--- src/rtl/irrigation_sequencer_if.sv ---
// Sensor, command and actuator signals of the irrigation sequencer.
// The controller side uses the slave modport; the environment uses master.
interface irrigation_sequencer_if;
  logic       tick;
  logic       low_water_level;
  logic       mid_water_level;
  logic       high_water_level;
  logic       earth_humidity;
  logic       air_humidity;
  logic       low_temperature;
  logic       start_request;
  logic       abort;
  logic       splinker_bomb;
  logic       dripper_valvule;
  logic       water_supply_valvule;
  logic       alarm;
  logic       busy;
  logic [2:0] state;
  logic [9:0] remaining;

  modport master (
    output tick, low_water_level, mid_water_level, high_water_level,
           earth_humidity, air_humidity, low_temperature, start_request, abort,
    input  splinker_bomb, dripper_valvule, water_supply_valvule, alarm, busy,
           state, remaining
  );

  modport slave (
    input  tick, low_water_level, mid_water_level, high_water_level,
           earth_humidity, air_humidity, low_temperature, start_request, abort,
    output splinker_bomb, dripper_valvule, water_supply_valvule, alarm, busy,
           state, remaining
  );
endinterface

--- src/rtl/irrigation_sequencer.sv ---
// Tank-fed irrigation controller: settle, irrigate (sprinkler or dripper),
// refill and hold-off phases timed in ticks, with level-sensor fault detection.
module irrigation_sequencer #(
  parameter int SETTLE_TIME     = 3,
  parameter int IRRIGATION_TIME = 300,
  parameter int HOLDOFF_TIME    = 10,
  parameter int REFILL_TIMEOUT  = 120
) (
  input logic             clock,
  input logic             reset_n,
  irrigation_sequencer_if.slave bus
);

  typedef enum logic [2:0] {
    IDLE     = 3'd0,
    SETTLE   = 3'd1,
    IRRIGATE = 3'd2,
    REFILL   = 3'd3,
    HOLDOFF  = 3'd4,
    FAULT    = 3'd5
  } state_t;

  localparam logic [9:0] SETTLE_LOAD   = 10'(SETTLE_TIME);
  localparam logic [9:0] IRRIGATE_LOAD = 10'(IRRIGATION_TIME);
  localparam logic [9:0] HOLDOFF_LOAD  = 10'(HOLDOFF_TIME);
  localparam logic [9:0] REFILL_LOAD   = 10'(REFILL_TIMEOUT);

  state_t     state_reg, state_next;
  logic [9:0] remaining_reg, remaining_next;
  logic       sprinkler_reg, sprinkler_next;
  logic       splinker_reg, dripper_reg, supply_reg, alarm_reg, busy_reg;
  logic       conflict, expired;

  // Any upper sensor wet while a lower one is dry means a broken sensor.
  assign conflict = (bus.high_water_level & ~bus.mid_water_level) |
                    (bus.mid_water_level  & ~bus.low_water_level) |
                    (bus.high_water_level & ~bus.low_water_level);
  assign expired  = bus.tick & (remaining_reg == 10'd1);

  always_comb begin
    state_next     = state_reg;
    remaining_next = remaining_reg;
    sprinkler_next = sprinkler_reg;
    if (bus.tick && remaining_reg != 10'd0)
      remaining_next = remaining_reg - 10'd1;

    case (state_reg)
      IDLE: begin
        if (conflict)                                   state_next = FAULT;
        else if (!bus.low_water_level)                  state_next = REFILL;
        else if (!bus.earth_humidity || bus.start_request) state_next = SETTLE;
      end
      SETTLE: begin
        if (conflict)                    state_next = FAULT;
        else if (bus.abort)              state_next = IDLE;
        else if (expired)                state_next = bus.low_water_level ? IRRIGATE : REFILL;
      end
      IRRIGATE: begin
        if (conflict)                    state_next = FAULT;
        else if (bus.abort)              state_next = HOLDOFF;
        else if (!bus.low_water_level)   state_next = REFILL;
        else if (bus.earth_humidity || expired) state_next = HOLDOFF;
      end
      REFILL: begin
        if (conflict)                    state_next = FAULT;
        else if (bus.abort)              state_next = IDLE;
        else if (bus.high_water_level)   state_next = IDLE;
        else if (expired)                state_next = FAULT;
      end
      HOLDOFF: begin
        if (conflict)                    state_next = FAULT;
        else if (expired)                state_next = IDLE;
      end
      FAULT: begin
        if (bus.abort && !conflict)      state_next = IDLE;
      end
      default:                           state_next = FAULT;
    endcase

    // Entering a state loads its timer, overriding any decrement this edge.
    if (state_next != state_reg) begin
      case (state_next)
        SETTLE:   remaining_next = SETTLE_LOAD;
        IRRIGATE: begin
          remaining_next = IRRIGATE_LOAD;
          sprinkler_next = bus.mid_water_level & ~bus.air_humidity & ~bus.low_temperature;
        end
        REFILL:   remaining_next = REFILL_LOAD;
        HOLDOFF:  remaining_next = HOLDOFF_LOAD;
        default:  remaining_next = 10'd0;
      endcase
    end
    if (state_next == IDLE || state_next == FAULT)
      remaining_next = 10'd0;
  end

  always_ff @(posedge clock or negedge reset_n) begin
    if (!reset_n) begin
      state_reg     <= IDLE;
      remaining_reg <= 10'd0;
      sprinkler_reg <= 1'b0;
      splinker_reg  <= 1'b0;
      dripper_reg   <= 1'b0;
      supply_reg    <= 1'b0;
      alarm_reg     <= 1'b0;
      busy_reg      <= 1'b0;
    end else begin
      state_reg     <= state_next;
      remaining_reg <= remaining_next;
      sprinkler_reg <= sprinkler_next;
      splinker_reg  <= (state_next == IRRIGATE) &  sprinkler_next;
      dripper_reg   <= (state_next == IRRIGATE) & ~sprinkler_next;
      supply_reg    <= (state_next == REFILL);
      alarm_reg     <= (state_next == FAULT) | ~bus.mid_water_level;
      busy_reg      <= (state_next == SETTLE) | (state_next == IRRIGATE) |
                       (state_next == REFILL);
    end
  end

  assign bus.state                = state_reg;
  assign bus.remaining            = remaining_reg;
  assign bus.splinker_bomb        = splinker_reg;
  assign bus.dripper_valvule      = dripper_reg;
  assign bus.water_supply_valvule = supply_reg;
  assign bus.alarm                = alarm_reg;
  assign bus.busy                 = busy_reg;

endmodule

--- src/flat_wrapper.sv ---
// flat-port wrapper written by rule: the top's interface ports become plain ports
module irrigation_sequencer_flat 
#(
  parameter int SETTLE_TIME     = 3,
  parameter int IRRIGATION_TIME = 300,
  parameter int HOLDOFF_TIME    = 10,
  parameter int REFILL_TIMEOUT  = 120
)
  (clock, reset_n, bus_tick, bus_low_water_level, bus_mid_water_level, bus_high_water_level, bus_earth_humidity, bus_air_humidity, bus_low_temperature, bus_start_request, bus_abort, bus_splinker_bomb, bus_dripper_valvule, bus_water_supply_valvule, bus_alarm, bus_busy, bus_state, bus_remaining);
  irrigation_sequencer_if bus_i ();
  input logic clock;
  input logic reset_n;
  input wire logic [$bits(bus_i.tick)-1:0] bus_tick;
  input wire logic [$bits(bus_i.low_water_level)-1:0] bus_low_water_level;
  input wire logic [$bits(bus_i.mid_water_level)-1:0] bus_mid_water_level;
  input wire logic [$bits(bus_i.high_water_level)-1:0] bus_high_water_level;
  input wire logic [$bits(bus_i.earth_humidity)-1:0] bus_earth_humidity;
  input wire logic [$bits(bus_i.air_humidity)-1:0] bus_air_humidity;
  input wire logic [$bits(bus_i.low_temperature)-1:0] bus_low_temperature;
  input wire logic [$bits(bus_i.start_request)-1:0] bus_start_request;
  input wire logic [$bits(bus_i.abort)-1:0] bus_abort;
  output wire logic [$bits(bus_i.splinker_bomb)-1:0] bus_splinker_bomb;
  output wire logic [$bits(bus_i.dripper_valvule)-1:0] bus_dripper_valvule;
  output wire logic [$bits(bus_i.water_supply_valvule)-1:0] bus_water_supply_valvule;
  output wire logic [$bits(bus_i.alarm)-1:0] bus_alarm;
  output wire logic [$bits(bus_i.busy)-1:0] bus_busy;
  output wire logic [$bits(bus_i.state)-1:0] bus_state;
  output wire logic [$bits(bus_i.remaining)-1:0] bus_remaining;
  assign bus_i.tick = bus_tick;
  assign bus_i.low_water_level = bus_low_water_level;
  assign bus_i.mid_water_level = bus_mid_water_level;
  assign bus_i.high_water_level = bus_high_water_level;
  assign bus_i.earth_humidity = bus_earth_humidity;
  assign bus_i.air_humidity = bus_air_humidity;
  assign bus_i.low_temperature = bus_low_temperature;
  assign bus_i.start_request = bus_start_request;
  assign bus_i.abort = bus_abort;
  assign bus_splinker_bomb = bus_i.splinker_bomb;
  assign bus_dripper_valvule = bus_i.dripper_valvule;
  assign bus_water_supply_valvule = bus_i.water_supply_valvule;
  assign bus_alarm = bus_i.alarm;
  assign bus_busy = bus_i.busy;
  assign bus_state = bus_i.state;
  assign bus_remaining = bus_i.remaining;
  irrigation_sequencer #(.SETTLE_TIME(SETTLE_TIME), .IRRIGATION_TIME(IRRIGATION_TIME), .HOLDOFF_TIME(HOLDOFF_TIME), .REFILL_TIMEOUT(REFILL_TIMEOUT)) u_core (.clock(clock), .reset_n(reset_n), .bus(bus_i));
endmodule
--- config.mk ---
export PLATFORM = ihp-sg13g2
export DESIGN_NAME = irrigation_sequencer_flat
export DESIGN_NICKNAME = d
export VERILOG_FILES = /design/src/rtl/irrigation_sequencer_if.sv /design/src/rtl/irrigation_sequencer.sv /design/src/flat_wrapper.sv
export SDC_FILE = /design/constraint.sdc
export NUM_CORES = 1
export LEC_CHECK = 0
export BUFFER_PORTS_ARGS = -buffer_cell sg13g2_buf_4
export CELL_PAD_IN_SITES_DETAIL_PLACEMENT = 1
export CELL_PAD_IN_SITES_GLOBAL_PLACEMENT = 2
export CORE_MARGIN = 20
export CORE_UTILIZATION = 25
export DETAILED_ROUTE_END_ITERATION = 8
export PLACE_DENSITY_LB_ADDON = 0.1
export SYNTH_ARGS = -nofsm -noshare
export SYNTH_HDL_FRONTEND = slang
export SYNTH_SLANG_ARGS = --single-unit
--- constraint.sdc ---
create_clock -name clock -period 3.95 [get_ports clock]
set_clock_uncertainty 0.15 [all_clocks]
set_input_delay 0.5925 -clock clock [delete_from_list [all_inputs] [get_ports clock]]
set_output_delay 0.5925 -clock clock [all_outputs]
set_load 0.05 [all_outputs]
==> results list, run 1 <==
* Run status: completed
- At the placement stage, the worst setup path has a slack of roughly 1.2 ns.
* Total nets after synthesis: 188
* Chip width: roughly 140 um
- Measured against its own limit, the worst slew margin works out to 88.1%.
- Buffer levels on the longest clock path: 2
- The pre-antenna-repair detailed-routing pass consisted of 4 iterations.
- In this run the worst path has a maximum fanout of 8.
- Summing the areas of all xor and xnor instances in the mapped netlist gives about 4.7% of the synthesized area.
- Summing every instance area after synthesis gives about 2500 sq um.
- The count of cells in the finished layout, fillers not included, comes to 211.
- Post-route DRC: 0
- Average cell area after synthesis: 14.0 sq um
* Initial antenna violation count: 0
- Total clock sinks: 19
* Unrepaired setup endpoints after global routing: false
- At the pin with the least slew margin, the transition time is between 0.2 and 0.3 ns.
* Maximum vdd drop: 0.00147 V
- Global routing consumed, over all layers together, 4.44% of the routing resources.
- Across all setup checks in the final design, the least slack found is ~1.4 ns.
- STA puts the critical path data required time at about 3.9 ns.
- Buffers inserted during clock tree synthesis total 5.
- Core occupancy in the finished layout: around a third
- After synthesis, the largest family of logic cells by area is simple AND/OR/NAND/NOR gates.
- Multiplexer cells account for approximately 3.7% of the synthesized area.
* Minimum period implied by the final worst setup slack: around 2.5 ns
* Endpoints failing setup: 0
- Number of antenna repair diodes: 0
- Using the TritonRoute via totals, the vias-per-cell ratio works out to between 6 and 7.
* Total count of hold-check failures in the final report: 0
- The first global-routing pass estimated around 9700 um of wire.
- The analysis attributes to cell leakage a power of about 400 nW.
- Number of gates resized after cts: 0
- Setup Crit Path Kind: in -> reg
- Fillers: slightly above 700
- Area growth syn-to-layout: 19.4%
- Io pins: 29
- After the last flow step, the layout net total stands at around 220.
* Hold Crit Class: reg -> reg
* Crit share post-route: ~64%
- CTS placed an instance of buf_4 at the clock tree root.
* Routability-driven placement congestion ratio: 0.472
- Endpoint class of the critical path: flop
- Fraction of layout instances using a drive strength above 1: 18.0%
- For this floorplan the total number of well-tap instances is 0.
* H-tree levels: 2
- Die H: roughly 140 um
- IO Port Bufs: 28
* Maximum number of pins on one net before global-route repair: 9
- Starting utilization of the core area: a little over a quarter
- Number of placed instances, taps included: 205
* Clock network latency to the later pin of the worst-skew pair: 0.19 ns
- Placed standard-cell area: between 2000 and 3000 sq um
* Final wirelength: approximately 6200 um
- Total Die Area: between 15000 and 20000 sq um
* Number of slew-limit violations in the final report: 0
- The core region is around 9400 sq um.
- Sequential fraction of the synthesis area: between 30% and 40%
- The synthesized netlist devotes 16.9% of its cell area to compound gates.
- Iter 0 DRT Violations: 77
* Antenna Violating Nets Remaining: 0
- Routed length per instance: about 30 um
* Total congestion overflow after global routing: 0
- TritonCTS built the clock tree.
- The wire-length estimate of the detail-placed layout is 5110 um.
- For the worst setup path, the data arrival time is between 2 and 2.5 ns.
- The worst setup path is launched from an input port.
- Across the run, the number of max-cap violations was 0.
- Number of flip-flops in the largest register: 10
- Distinct cell type count of the synthesized netlist: 30
- Clock transition at the register clock pins on the worst setup and hold paths after CTS: approximately 0.040 ns
* Vias in the first global route: 1472
- Number of max-fanout violations in the final report: 0
- After clock tree synthesis, the setup repair step added 0 buffers.
* Power Dens Cells: 363 nW/um^2
* Total negative setup slack: 0 ns
- The multi-input combinational cells in the finished layout cover a total of 1450 sq um.
- Fmax: around 390 MHz
* Post-route cell area: 2960 sq um
* Yosys synthesis warning count: 1
- Synthesis handed over a netlist of around 180 instances.
- The floorplan has 25 rows.
- Buffers inserted to repair hold after CTS numbered 0.
- Across all layers, the routed design uses between 1000 and 1500 vias.
- Simple logic cell fraction of the synthesized area: 33.4%
- Register Area: 931 sq um
- Synth Register Bits: 19
## per-stage QoR
step / hold WS [ns] / total power, mW
after floorplan: 0.149 / 0.815
after global placement: 0.164 / 0.996
after detailed placement: 0.165 / 0.995
after CTS: 0.178 / 1.09
after global routing: 0.186 / 1.15
final: 0.173 / 1.07
## synth_stat cells
library cell,number,share of area (%)
a21o_1,8,4.1
a21oi_1,10,3.7
a221oi_1,2,1.2
a22oi_1,4,1.7
and2_1,4,1.5
and3_1,3,1.5
and4_1,2,1.2
buf_1,4,1.2
buf_2,2,0.73
dfrbpq_1,19,38
inv_1,9,2.0
mux2_1,5,3.7
nand2_1,10,2.9
nand2_2,1,0.44
nand2b_1,7,2.6
nand3_1,8,2.9
nand3b_1,2,1.0
nand4_1,3,1.3
nor2_1,23,6.7
nor2b_1,4,1.5
nor2b_2,1,0.51
nor3_1,11,4.0
nor3_2,1,0.66
nor4_1,2,0.88
nor4_2,2,1.8
o21ai_1,17,6.2
or2_1,4,1.5
or3_1,1,0.51
xnor2_1,5,2.9
xor2_1,3,1.8
## worst max-delay path, stage by stage
cell      delay, ns
buf_4          0.08
nor2b_2        0.11
nand3_1        0.24
nor3_2         0.13
nand4_1        0.20
and4_1         0.16
nor4_2         0.29
buf_1          0.23
o21ai_1        0.17
nand2b_1       0.13
mux2_1         0.14
## cell type report
cell class                      count  area share (%)
Timing Repair Buffer               34            15.2
Sequential cell                    19            31.4
Inverter                            9            1.65
Clock buffer                        5            2.45
Clock inverter                      1           0.184
Multi-Input combinational cell    143            49.1
## placed cells by master (no fill, tap or decap), drive strengths merged, types with 2 or more instances in the layout
cell type,count
nand4,3
buf,39
nand3b,2
and2,4
xor2,3
a21oi,10
nand3,8
nor2,23
nor2b,5
or2,4
a21o,8
dfrbpq,19
inv,10
xnor2,5
nor4,4
a221oi,2
and4,2
and3,3
a22oi,4
mux2,5
nand2,11
nand2b,7
o21ai,17
nor3,12
## per-layer routing
| metal | vias to the layer above | GRT usage, % | wire, um |
|---|---|---|---|
| Metal3 | 10 | 6.63 | 2560 |
| Metal2 | 602 | 11.8 | 3570 |
| Metal5 | - | 0 | 0 |
| Metal4 | 0 | 0 | 25 |
| Metal1 | 706 | - | - |
## power by group
group	switching [mW]	internal, mW	total [mW]
clock network	0.0444	0.0473	0.0920
logic	0.362	0.234	0.596
registers	0.0433	0.344	0.387
## kinds of logic (layout without fill, tap and decap cells)
| logic type | count (synthesis) | count (layout) |
|---|---|---|
| and+or+nand+nor | 89 | 89 |
| AOI/OAI and AO/OA | 41 | 41 |
| DFF | 19 | 19 |
| buffers and inverters | 15 | 49 |
| xor gates and xnor gates | 8 | 8 |
| muxes | 5 | 5 |
## worst paths after layout
kind | start | endpoint | slack [ns] | depth (start not counted)
worst max-delay path | bus_tick | u_core.bus.remaining[1] | 1.40 | 11
worst min register to register | u_core.sprinkler_reg | u_core.sprinkler_reg | 0.17 | 1
max in group asynchronous | reset_n | u_core.bus.remaining[3] | 2.90 | 2
min in group asynchronous | reset_n | u_core.bus.remaining[4] | 0.44 | 1
worst min-delay path | u_core.sprinkler_reg | u_core.sprinkler_reg | 0.17 | 1
worst max register to register | u_core.bus.state[1] | u_core.bus.remaining[1] | 1.61 | 11
Power figures use the tool's default switching activity.
==> run 2, diff against run 1 <==
Settings changed: ABC_AREA set to 1.
Clock period 3.95 ns to 2.1 ns, I/O delays scaled along.
==> results list, run 2 <==
- Run status: completed
* H-tree levels: 2
- Global routing used about 4.5% of the available tracks across all layers.
- Fraction of post-synthesis cell area in the top cell type by area: a little under two fifths
* First-pass GRT wire length: 9740 um
- Number of max-fanout violations in the final report: 0
- Cells after synthesis: about 200
- Measured against its own limit, the worst slew margin works out to 88.6%.
- Post-route DRC: 0
- Using the TritonRoute via totals, the vias-per-cell ratio works out to approximately 5.5.
- Initial antenna violation count: 0
- Transition time of the tightest slew-check pin: about 0.29 ns
- Post-placement worst setup slack: -0.0204 ns
- The number of clock buffers added by TritonCTS is 5.
- Critical path launch point type: flop
* Net count, final: 265
- Yosys synthesis warning count: 1
* Most common cell after layout, fill and taps aside: nand2_1
* Max-cap check violation count: 0
* Slack of the worst reg-to-reg path: between 0.15 and 0.2 ns
* Area growth syn-to-layout: 26.0%
- Part of the power in registers: 32.4%
* Synthesized cell area: 2470 sq um
- Internal power comes to around 1.2 mW.
* Critical path arrival: roughly 1.9 ns
- The tree is rooted in a buf_4.
* Fmax: about 520 MHz
- Across the placement rows, the number of tap cells is 0.
- Dividing the detail-routed wire length by the instance count gives 24.6 um.
* DP HPWL: 5240 um
- The clock network is responsible for between 7 and 8% of the overall power.
- The path class of the tightest hold or removal check is in -> reg.
- The endpoint identified for the worst register-to-register timing path is u_core.bus.remaining[8].
- Proportion of power drawn by combinational gates: between 50 and 60%
- Synth Register Bits: 19
- The via count of the first global-routing pass was approximately 1600.
* Number of slew-limit violations in the final report: 0
* Cell taking the most area after synthesis: dfrbpq_1
* Worst setup margin: ~0.18 ns
* Buffer levels on the longest clock path: 2
- Top library cells by usage in the layout, fill and taps aside: nand2_1, buf_4, inv_1, buf_1, dfrbpq_1
- Clock-pin slew was measured on the worst setup and hold paths at about 0.04 ns.
* Hold Crit Start: bus_mid_water_level
- By area the synthesized netlist is led by dfrbpq_1, nand2_1, nand3_1, nor2_1, inv_1.
- Of the cells placed in the final design, the portion with a size suffix greater than 1 is roughly a quarter.
- The path with the worst hold slack has its endpoint at u_core.bus.alarm.
* Power Dens Cells: 720 nW/um^2
* First drt pass iteration count: 4
- Entering global routing, the biggest net connects 9 pins.
- Detailed routing inserted a total of around 1400 vias.
- The count of endpoints failing hold in the final timing report is 0.
- Io pins: 29
- Excluding fillers, the count of instances in the completed layout stands at about 250.
- The initialized floorplan defines 25 standard-cell rows.
- The analysis attributes to net switching a power of around 1 mW.
* Distinct cell type count of the synthesized netlist: 21
* Total Die Area: 19500 sq um
- Summed over all layers, the routed wires come to roughly 6200 um.
* Total nets after synthesis: ~210
* Sequential fraction of the synthesis area: around 38%
* Total congestion overflow after global routing: 0
- Worst flop-to-flop path startpoint: u_core.bus.state[2]
- Most common cell in the synthesized netlist: nand2_1
- For this run, the leading register cell type out of synthesis is dfrbpq_1.
- Measured in cells, the most critical reg-to-reg path has a length of 17.
- After layout, the worst path uses ~92% of the clock period.
- The first routing iteration left 72 violations.
* Sw Ratio: 44.7%
- Total clock sinks: 19
- The critical path in this run is classified as reg -> reg.
* IO Port Bufs: 28
- The register with the most flip-flops in the layout has 10 of them.
* Hold-fix buffer count after cts: 0
* Chip width: between 100 and 150 um
- Core area: ~9300 sq um
* Clock network latency to the later pin of the worst-skew pair: 0.19 ns
* Routability-driven placement congestion ratio: around 0.5
- Measured along the y axis, the die boundary spans 139 um.
* Cell types with the highest counts after synthesis: nand2_1, nor2_1, dfrbpq_1, inv_1, nand3_1
* Endpoint class of the critical path: flop
* Antenna Violating Nets Remaining: 0
- Leakage: 379 nW
- Data required time at the worst endpoint: 2.03 ns
- Maximum vdd drop: between 0.006 and 0.007 V
* Number of antenna repair diodes: 0
- Fillers: 717
- In this run the worst path has a maximum fanout of 7.
- Counting I/O delays and the setup requirement, the final critical path takes just under 2 ns.
- Averaged over all synthesized cells, the footprint is 12.5 sq um.
- Worst hold path cell count: 2
* Endpoints failing setup: 0
* Number of placed instances, taps included: ~240
- TritonCTS built the clock tree.
* Starting utilization of the core area: a little over a quarter
==> run 2: area by class of cell <==
class | instances | area (sq um) | area share (%)
sequential | 19 | 931 | 29.9
clock buffer | 5 | 72.6 | 2.33
multi-input combinational | 154 | 1380 | 44.4
inverter | 23 | 140 | 4.48
timing repair buffer | 51 | 584 | 18.7
clock inverter | 1 | 5.44 | 0.175
==> run 2: routing by layer <==
metal | GRT usage, % | wire length, um | vias to the layer above
Metal1 | - | - | 752
Metal2 | 10.3 | 3110 | 623
Metal3 | 7.90 | 3040 | 10
Metal4 | 0 | 65 | 0
Metal5 | 0 | 0 | -
==> run 2: repair_timing <==
| item | 4_1_cts | 5_1_grt |
|---|---|---|
| resized for setup | 0 | 4 |
| setup buffers | 0 | 3 |
| endpoints found under the hold margin | 0 | 0 |
| endpoints found under the setup margin | 0 | 13 |
==> run 2: worst max path at each step <==
stage / start / to / slack [ns] / depth (start not counted)
after CTS: u_core.bus.remaining[8] / u_core.bus.remaining[8] / 0.09 / 16
after detailed placement: bus_high_water_level / u_core.bus.remaining[8] / -0.02 / 16
after global routing: u_core.bus.state[2] / u_core.bus.remaining[5] / -0.009 / 14
final: u_core.bus.state[2] / u_core.bus.remaining[8] / 0.18 / 17
after global placement: bus_high_water_level / u_core.bus.remaining[8] / 0.006 / 15
after floorplan: u_core.bus.state[1] / u_core.bus.remaining[4] / 0.22 / 14
==> run 2: logic make-up (layout without fill, tap and decap cells) <==
logic type / Yosys count / after routing / share of synthesized area, %
buffers and inverters: 25 / 80 / 7.18
and+or+nand+nor: 128 / 128 / 44.1
DFF: 19 / 19 / 37.6
xor gates and xnor gates: 7 / 7 / 4.11
AOI/OAI and AO/OA: 19 / 19 / 6.96
==> run 2: worst max-delay path, stage by stage, from the launching register on <==
cell and delay, ns:
dfrbpq_1 0.26, inv_4 0.07, nand3_1 0.11, nor3_1 0.13
buf_1 0.12, a21oi_1 0.04, nand2_1 0.06, nor2_2 0.05
nand2_2 0.05, nand2_1 0.05, nand2_1 0.06, nand3_1 0.11
nor2_2 0.18, buf_2 0.15, nand3_1 0.07, nand2_1 0.05
nand2_1 0.06, nand2_1 0.04
==> run 2: power by group through the flow <==
stage	combinational [mW]	sequential, mW	clock [mW]
detailed placement	1.31	0.729	0
floorplan	0.774	0.866	0
global placement	1.29	0.733	0
CTS	1.31	0.724	0.183
global route	1.48	0.734	0.199
finish	1.34	0.726	0.177
==> run 2: stage by stage <==
stage	hold WS (ns)	cell area [sq um]	utilization (%)	TNS [ns]	power, mW
finish	0.128	3120	33.4	0	2.24
floorplan	0.144	2470	-	0	1.64
global route	0.121	3120	33.4	-0.00857	2.42
detailed placement	0.159	3000	32.1	-0.0204	2.04
CTS	0.121	3080	32.9	0	2.22
global placement	0.146	3000	32.1	0	2.02
==> run 3, diff against run 2 <==
Settings changed: CORE_ASPECT_RATIO set to 2, RECOVER_POWER set to 50.
==> results list, run 3 (synthesis results as in run 2) <==
- Run status: completed
* Row cnt: 36
- Routability-driven placement congestion ratio: ~0.49
* Crit share post-route: 92.2%
- For this run, the top clock speed supported by timing is about 520 MHz.
- The worst setup path is of the in -> reg kind.
- In this run the cell area measured after placement is between 3000 and 4000 sq um.
- Endpoint class of the critical path: flop
- Final hold analysis gives a worst-case slack of 0.139 ns.
* Number of vias in the routed layout: roughly 1400
- Buffers inserted to repair hold after CTS numbered 0.
* CTS root buffer: buf_4
- Broken down by cell family, the worst path's largest delay share belongs to simple AND/OR/NAND/NOR gates.
- Final wirelength: approximately 6900 um
- After clock tree synthesis, the clock-pin slew on the worst setup and hold paths is approximately 0.040 ns.
- Clock tree from TritonCTS: built
- Clock network latency to the later pin of the worst-skew pair: between 0.15 and 0.2 ns
- On the worst path, the slowest cell contributes a delay of roughly 0.23 ns.
- Register-to-Register Path Depth: 17
- After detailed routing, the number of remaining DRC violations is 0.
- Chip width: 110 um
* Routed length per instance: ~26 um
* Routed wire length on Metal3: 2000 um
- Via density per instance: roughly 5.5
- The number of antenna violations at the first check in global routing is 0.
- Number of max-fanout violations in the final report: 0
- For this run, the post-layout net count is about 280.
* Total congestion overflow after global routing: 0
* Metal4 wire length: 183 um
* Total Die Area: 19900 sq um
- Core area: between 9000 and 10000 sq um
* Worst reg2reg endpoint: u_core.bus.remaining[8]
* Buffers plus inverters on the worst setup path: 3
- For the finished layout, the period the worst path requires is 1.94 ns.
* Slowest-stage cell, CP: o21ai_1
- The worst hold path begins at bus_mid_water_level.
- Data required time at the worst endpoint: just over 2 ns
- Wire length the detailed router placed on Metal2: approximately 4800 um
* Leakage: around 390 nW
* Maximum vdd drop: approximately 0.012 V
- The clock passes through at most 2 buffers.
* First-pass GRT wire length: ~10000 um
* DP HPWL: about 6000 um
- The repair_antennas step left the layout with diodes totalling 0.
- Global routing used between 4 and 5% of the available tracks.
* Hold Path Sink: u_core.bus.alarm
- Setup violations remaining at the end of the flow were counted as 0.
- The top cell types in the final layout, fill and taps aside, are nand2_1, buf_1, buf_4, inv_1.
* Most common cell after layout, fill and taps aside: nand2_1
* Total power of the final layout: 2.34 mW
- First drt pass iteration count: 4
* Antenna Violating Nets Remaining: 0
- Slack of the worst reg-to-reg path: around 0.18 ns
* Max-cap check violation count: 0
- In this run the power density over the cells is roughly 740 nW/um^2.
* IO Port Bufs: 28
- In this run the worst path has a maximum fanout of 8.
- The count of endpoints failing hold in the final timing report came to 0.
- For this block, the initial DRC count from the detailed router was a little under 90.
- For the pin with the worst max-slew slack, the measured transition is approximately 0.26 ns.
- Worst hold path cell count: 2
* Vias in the first global route: 1444
- Io pins: 29
- From synthesis to final layout, the design area changed by 27.9%.
- Slew margin rel.: between 80 and 90%
* Unrepaired setup endpoints after global routing: false
- Once the floorplan was initialized, standard cells occupied between 20% and 30% of the core.
- The flow inserted 0 tap cells.
* Fillers: 750
- The finished cells cover 3160 sq um.
* Number of slew-limit violations in the final report: 0
* Die H: around 180 um
* Critical path launch point type: input port
- The clock tree synthesis step divided the H-tree into 2 levels.
- Data arrives at the worst endpoint at 1.86 ns.
- TritonCTS created 5 clock buffers.
- In this run the critical register-to-register path is launched from u_core.bus.remaining[0].
- Hold Crit Class: in -> reg
* Number of flip-flops in the largest register: 10
- Cells with a size suffix above 1 make up 23.1% of the layout.
- Maximum number of pins on one net before global-route repair: 9
- Total clock sinks: 19
* Ordered list of cells on the worst path: buf_4 > o21ai_1 > nand2_2 > nand2_1 > nand2_2 > nor2b_2 > nand2_2 > nor2_2 > nand2_2 > xnor2_1 > nor2_2 > buf_8 > nor2b_2 > inv_1 > nand2_1 > nand2_1 > nand2_1
[run 3: changes by cell type in the layout (fill, tap and decap cells not counted), sizes merged]
cell / previous run / this run
buf: 56 / 67
[run 3: worst max-delay path by stage]
stage | from | endpoint | slack, ns | cells after the start
after floorplan | u_core.bus.state[1] | u_core.bus.remaining[4] | 0.22 | 14
after global routing | u_core.bus.remaining[0] | u_core.bus.remaining[8] | 0.00003 | 17
after detailed placement | bus_high_water_level | u_core.bus.remaining[8] | -0.1 | 17
final | bus_high_water_level | u_core.bus.remaining[8] | 0.16 | 17
after global placement | bus_high_water_level | u_core.bus.remaining[8] | -0.09 | 17
after CTS | u_core.bus.remaining[0] | u_core.bus.remaining[8] | 0.05 | 17
[run 3: timing repair]
| action | 4_1_cts | 5_1_grt |
|---|---|---|
| setup buffers | 0 | 10 |
| hold endpoints to repair | 0 | 0 |
| resized for setup | 2 | 8 |
| pin swaps | 0 | 4 |
| cloned | 0 | 0 |
| setup endpoints to repair | 3 | 12 |
[run 3: stage by stage]
| step | worst slack [ns] | instances | util [%] | TNS (ns) |
|---|---|---|---|---|
| after CTS | 0.0467 | 254 | 32.8 | 0 |
| after global routing | 0.0000331 | 264 | 33.2 | 0 |
| after detailed placement | -0.0996 | 248 | 31.8 | -0.375 |
| final | 0.164 | 264 | 33.2 | 0 |
| after floorplan | 0.215 | 198 | - | 0 |
| after global placement | -0.0856 | 248 | 31.8 | -0.259 |
[run 3: cell type report]
cell class | instances | area [sq um] | area share [%]
Inverter | 23 | 140 | 4.42
Sequential cell | 19 | 936 | 29.6
Timing Repair Buffer | 62 | 608 | 19.2
Clock inverter | 1 | 5.44 | 0.172
Clock buffer | 5 | 72.6 | 2.29
Multi-Input combinational cell | 154 | 1400 | 44.3
[run 3: power breakdown]
part,switching (mW),total (mW),internal [mW]
Combinational,0.907,1.44,0.532
Clock,0.0827,0.172,0.0889
Sequential,0.0623,0.727,0.664
[run 3: routing by layer]
layer   GRT usage, %  part of all wire, %  up-vias
Metal3          5.04                   29       30
Metal2          16.0                   69      642
Metal1             -                    -      774
Metal5             0                    0        -
Metal4             0                  2.6        0
